## src/rtl/rob_ctrl.sv

```systemverilog
// Reorder-buffer controller: in-order dual allocation, out-of-order completion tracking,
// dual in-order retirement aligned with the ROB RAM's registered read port.
module rob_ctrl #(
    parameter int unsigned WIDTH = 8,
    parameter int unsigned ADDR  = 4,
    parameter int unsigned DEPTH = 1 << ADDR
) (
    input  logic              clk,
    input  logic              reset,
    input  logic              alloc_req_0,
    input  logic              alloc_req_1,
    input  logic [WIDTH-1:0]  alloc_data_0,
    input  logic [WIDTH-1:0]  alloc_data_1,
    output logic              alloc_gnt_0,
    output logic              alloc_gnt_1,
    output logic [ADDR-1:0]   alloc_tag_0,
    output logic [ADDR-1:0]   alloc_tag_1,
    input  logic              cmpl_vld,
    input  logic [ADDR-1:0]   cmpl_tag,
    input  logic              retire_rdy,
    output logic              retire_vld_0,
    output logic              retire_vld_1,
    output logic [ADDR-1:0]   retire_tag_0,
    output logic [ADDR-1:0]   retire_tag_1,
    input  logic              flush,
    output logic [ADDR:0]     count,
    output logic              full,
    output logic              empty,
    output logic              ram_wr_en_0,
    output logic              ram_wr_en_1,
    output logic [ADDR-1:0]   ram_addr_in_0,
    output logic [ADDR-1:0]   ram_addr_in_1,
    output logic [WIDTH-1:0]  ram_data_in_0,
    output logic [WIDTH-1:0]  ram_data_in_1,
    output logic              ram_o_en_0,
    output logic              ram_o_en_1,
    output logic [ADDR-1:0]   ram_addr_out_0,
    output logic [ADDR-1:0]   ram_addr_out_1
);

    localparam int unsigned CW = ADDR + 1;

    logic [ADDR-1:0]  head, tail;
    logic [DEPTH-1:0] done;

    logic [ADDR-1:0]  head_p1, tail_p1, cmpl_ofs;
    logic [ADDR-1:0]  head_nxt, tail_nxt;
    logic [CW-1:0]    count_nxt;
    logic [DEPTH-1:0] done_nxt;
    logic             gnt0, gnt1, r0, r1, cmpl_hit;

    // Grants use the pre-retire count; flush suppresses everything in its cycle.
    always_comb begin
        head_p1   = head + ADDR'(1);
        tail_p1   = tail + ADDR'(1);
        gnt0      = alloc_req_0 & (count <= CW'(DEPTH - 1)) & ~flush;
        gnt1      = alloc_req_0 & alloc_req_1 & (count <= CW'(DEPTH - 2)) & ~flush;
        cmpl_ofs  = cmpl_tag - head;
        cmpl_hit  = cmpl_vld & ~flush & (CW'(cmpl_ofs) < count);
        r0        = retire_rdy & ~flush & (count != CW'(0)) & done[head];
        r1        = r0 & (count >= CW'(2)) & done[head_p1];

        done_nxt  = done;
        if (cmpl_hit) done_nxt[cmpl_tag] = 1'b1;
        if (gnt0)     done_nxt[tail]     = 1'b0;
        if (gnt1)     done_nxt[tail_p1]  = 1'b0;

        count_nxt = count + CW'(gnt0) + CW'(gnt1) - CW'(r0) - CW'(r1);
        tail_nxt  = tail + ADDR'(gnt0) + ADDR'(gnt1);
        head_nxt  = head + ADDR'(r0) + ADDR'(r1);
    end

    always_ff @(posedge clk or negedge reset) begin
        if (!reset) begin
            head         <= '0;
            tail         <= '0;
            count        <= '0;
            done         <= '0;
            retire_vld_0 <= 1'b0;
            retire_vld_1 <= 1'b0;
            retire_tag_0 <= '0;
            retire_tag_1 <= '0;
        end else if (flush) begin
            head         <= '0;
            tail         <= '0;
            count        <= '0;
            done         <= '0;
            retire_vld_0 <= 1'b0;
            retire_vld_1 <= 1'b0;
        end else begin
            head         <= head_nxt;
            tail         <= tail_nxt;
            count        <= count_nxt;
            done         <= done_nxt;
            retire_vld_0 <= r0;
            retire_vld_1 <= r1;
            // Tags hold their last retired value while nothing retires.
            if (r0) begin
                retire_tag_0 <= head;
                retire_tag_1 <= head_p1;
            end
        end
    end

    assign alloc_gnt_0    = gnt0;
    assign alloc_gnt_1    = gnt1;
    assign alloc_tag_0    = tail;
    assign alloc_tag_1    = tail_p1;
    assign full           = (count == CW'(DEPTH));
    assign empty          = (count == CW'(0));
    assign ram_wr_en_0    = gnt0;
    assign ram_wr_en_1    = gnt1;
    assign ram_addr_in_0  = tail;
    assign ram_addr_in_1  = tail_p1;
    assign ram_data_in_0  = alloc_data_0;
    assign ram_data_in_1  = alloc_data_1;
    assign ram_o_en_0     = r0;
    assign ram_o_en_1     = r1;
    assign ram_addr_out_0 = head;
    assign ram_addr_out_1 = head_p1;

endmodule
```

## config.mk

```make
export PLATFORM = asap7
export DESIGN_NAME = rob_ctrl
export DESIGN_NICKNAME = d
export VERILOG_FILES = /design/src/rtl/rob_ctrl.sv
export SDC_FILE = /design/constraint.sdc
export NUM_CORES = 1
export LEC_CHECK = 0
export BUFFER_PORTS_ARGS = -buffer_cell BUFx2_ASAP7_75t_R
export CORE_UTILIZATION = 54
export CORNER = BC
export CTS_CLUSTER_SIZE = 16
export DETAILED_ROUTE_END_ITERATION = 12
export GPL_TIMING_DRIVEN = 0
export PLACE_DENSITY = 0.82
export SETUP_SLACK_MARGIN = 40.0
export SLEW_MARGIN = 0
export SYNTH_ARGS = -nofsm -noshare
export SYNTH_HDL_FRONTEND = slang
export SYNTH_SLANG_ARGS = --single-unit
```

## constraint.sdc

```tcl
# times in ps, capacitances in fF
create_clock -name clk -period 410 [get_ports clk]
set_input_delay 0 -clock clk [delete_from_list [all_inputs] [get_ports clk]]
set_output_delay 0 -clock clk [all_outputs]
set_load 1 [all_outputs]
```

==> out/qor.csv <==
stage,metric,value,unit
die,die-area,116,sq um
route,vias_per_cell,6.50,
power,vdd_ir_drop_max,1750,uV
clock_network,clock_sinks,39,
power,power.total,0.272,mW
logic_synthesis,synth_warnings,1,
route,wl_per_cell,1.81,um
critical_path,crit_fanout,10,
placement,gp_congestion,0.590,
placement,place_ws,18.2,ps
logic_synthesis,synth_ff_type,DFFASRHQNx1,
logic_synthesis,async_flop_share,1.00,
sta,fin_crit,361,ps
route,dr.first_iter.drc_count,89,
logic_synthesis,yosysSeqAreaShare,0.355,
layout,drive_gt1_frac,0.514,
sta,setup_viol,0,
sta,relSlewSlack,0.579,
critical_path,endpoint_kind,register,
logic_synthesis,synthCells,308,
critical_path,reg2reg_slack,49,ps
clock_network,clockBufferDepth,2,
sta,final_max_slew_viol_count,0,
layout,layout.cells.non_filler,517,
clock_network,clk_pin_slew_worst_paths,28,ps
clock_network,cts_buffers,5,
clock_network,cts_htree_levels,2,
power,powerDensity,5090,nW/um^2
die,start_util,0.551,
power,switching_power,0.0931,mW
critical_path,worst_ep_arrival_time,388,ps
placement,dp_hpwl,705,um
worst_hold_path,hp-class,in -> reg,
global_routing,grt_pass1_vias,3183,
sta,fmax,2770,MHz
sta,hold_viol_final,0,
sta,rsz0062_at_grt,false,
logic_synthesis,synthDistinctLibCells,43,
clock_network,clk_latency,41,ps
global_routing,grt_start_max_net_pins,40,
layout,area_delta_synth_final,28.3,%
sta,period_share,0.880,
die,ios,90,
logic_synthesis,syn_area,41.6,sq um
route,first_pass_iters,4,
layout,fill_cells,401,
placement,port_buffers,71,
route,drc_errors,0,
layout,fin_nets,483,
logic_synthesis,ys_ff_latch,39,
die,rows,32,
power,seqPwrFrac,0.355,
die,coreArea,75.6,sq um
logic_synthesis,syn_avg_cell_area,0.135,sq um
placement,dp_cells,481,
clock_network,cts_tree,done,
power,pwr-share-clk,0.348,
run,maxCapViolCount,0,
sta,tns,0,ps
global_routing,grt.total_usage,0.101,
layout,diodes,0,
critical_path,cp.required,437,ps
power,p_leak,31.8,nW
die,die_w,10.8,um
sta,worst_pin_slew,135,ps
route,ant_nets,0,
sta,fin_skew,4.28,ps
power,internal-power,0.179,mW
status,status,completed,
sta,fin_ws,49.3,ps
global_routing,grt_pass1_wl,1480,um
die,fp.dieH,10.8,um
clock_network,cts-root-buf,BUFx2,
critical_path,critPathLaunchType,register,
route,drt-total-wl,937,um
route,dr_total_vias,3359,
global_routing,grt_overflow,0,
power,combinationalPowerShare,0.296,
critical_path,path_class,reg -> reg,
power,swShare,0.342,
## critical path, cell delays in order (launching register included)
cell,delay (ps)
DFFASRHQNx1,58
BUFx6f,22
AND2x4,15
AO21x1,18
OA211x2,24
AOI211x1,28
NOR2x2,17
BUFx3,18
BUFx6f,15
AO21x2,26
NOR2x2,13
OAI21x1,10
FAx1,20
XNOR2x2,28
XNOR2x2,20
AND2x2,14
## layer usage
metal | wire length [um] | GRT usage | share of wire
M3 | 461 | 0.204 | 0.49
M2 | 306 | 0.219 | 0.33
M4 | 128 | 0.0392 | 0.14
M5 | 40 | 0.0337 | 0.043
M7 | 0 | 0 | 0
M6 | 0 | 0 | 0
## Yosys cell counts (5+ instances only)
cell type    number  area [sq um]
INVx1            38          1.66
NAND2x1          11         0.962
BUFx6f            5         0.729
AO21x1            9         0.787
OR3x1            13          1.14
BUFx2            34          2.48
AO221x1           5         0.729
AND3x1            7         0.612
AND2x2           19          1.66
OA211x2           9          1.05
AOI21x1           5         0.583
DFFASRHQNx1      39          14.8
OR3x2             5         0.510
XNOR2x2          11          1.76
OAI21x1           6         0.700
AND4x1            7         0.714
AOI211x1          8          1.40
NOR2x1           11         0.962
OA21x2           14          1.43
## placed cells by master, fill, tap and decap left out, types with 2 or more instances in the layout
master         n
AND2x2        19
AND2x4         3
BUFx6f         5
NOR2x1        11
OR3x2          5
XNOR2x1        3
INVx1         38
AO211x2        2
DFFASRHQNx1   39
AND4x1         7
OR2x2          4
OA211x2        9
TIEHIx1       39
XNOR2x2       11
OA21x2        14
AOI211x1       8
INVx2          3
OR4x1          4
AO21x1         9
AO32x1         2
NAND2x1       10
INVx3          3
XOR2x2         3
AO21x2         2
BUFx2        129
OR5x1          4
AND3x1         7
AOI21x1        5
OR3x1         13
NOR2x2         2
BUFx3         10
AO221x1        5
AOI221x1       4
FAx1           4
OAI21x1        6
## area by class of cell
cell class                 instances  area, sq um  share of cell area
multi-input combinational        184         21.5               0.402
buffer                            41         3.41              0.0639
tap                               64         1.87              0.0349
inverter                          43         1.98              0.0371
clock inverter                     1       0.0729             0.00136
timing repair buffer              99         7.35               0.138
sequential                        39         14.8               0.277
tie                               39         1.71              0.0319
clock buffer                       7        0.773              0.0145
## through the flow
step                      utilization  cell area, sq um  hold WS (ps)
after global routing            0.707              53.4          1.99
after detailed placement        0.666              50.3          22.3
after global placement          0.666              50.3          22.3
after floorplan                     -              43.3         -16.9
after CTS                       0.704              53.2         0.826
final                           0.707              53.4          1.53
## sequential cells by signal (all words and copies together) (netlist names)
signal	count
alloc_tag_0	4
retire_vld_0	1
count	5
retire_tag_0	4
retire_vld_1	1
done	16
ram_addr_out_0	4
retire_tag_1	4
## worst paths after layout
path,from,to,cells after the start
hold reg to reg,retire_tag_0[0],retire_tag_0[0],1
max in group asynchronous,reset,count[0],3
setup / recovery,ram_addr_out_0[1],count[3],15
hold / removal,cmpl_tag[2],done[15],4
setup reg to reg,ram_addr_out_0[1],count[3],15
min in group asynchronous,reset,retire_tag_0[1],3
## power groups by stage
stage,combinational [mW],sequential (mW),clock [mW]
2_1_floorplan,0.0525,0.0989,0
3_3_place_gp,0.0760,0.0993,0
3_5_place_dp,0.0767,0.0995,0
4_1_cts,0.0804,0.0966,0.0945
5_1_grt,0.0842,0.0969,0.0979
6_report,0.0806,0.0965,0.0947
## timing repair
action                                  in CTS  in global routing
endpoints found under the setup margin       1                  1
pin swaps                                    7                  6
gates cloned                                 0                  0
setup buffers                                7                  2
hold buffers                                19                  0
resized for setup                            2                  0
endpoints found under the hold margin       49                  0
## logic make-up (layout without fill, tap and decap cells)
kind of cell,after synthesis,in the layout,share of synthesized area
AOI/OAI and AO/OA,69,69,0.213
xor gates and xnor gates,17,17,0.0665
adders and majority gates,4,4,0.0196
buffers and inverters,84,191,0.129
DFF,39,39,0.355
other,1,39,0.00105
and+or+nand+nor,94,94,0.215
Note: power is estimated with default switching activity, not from simulation.
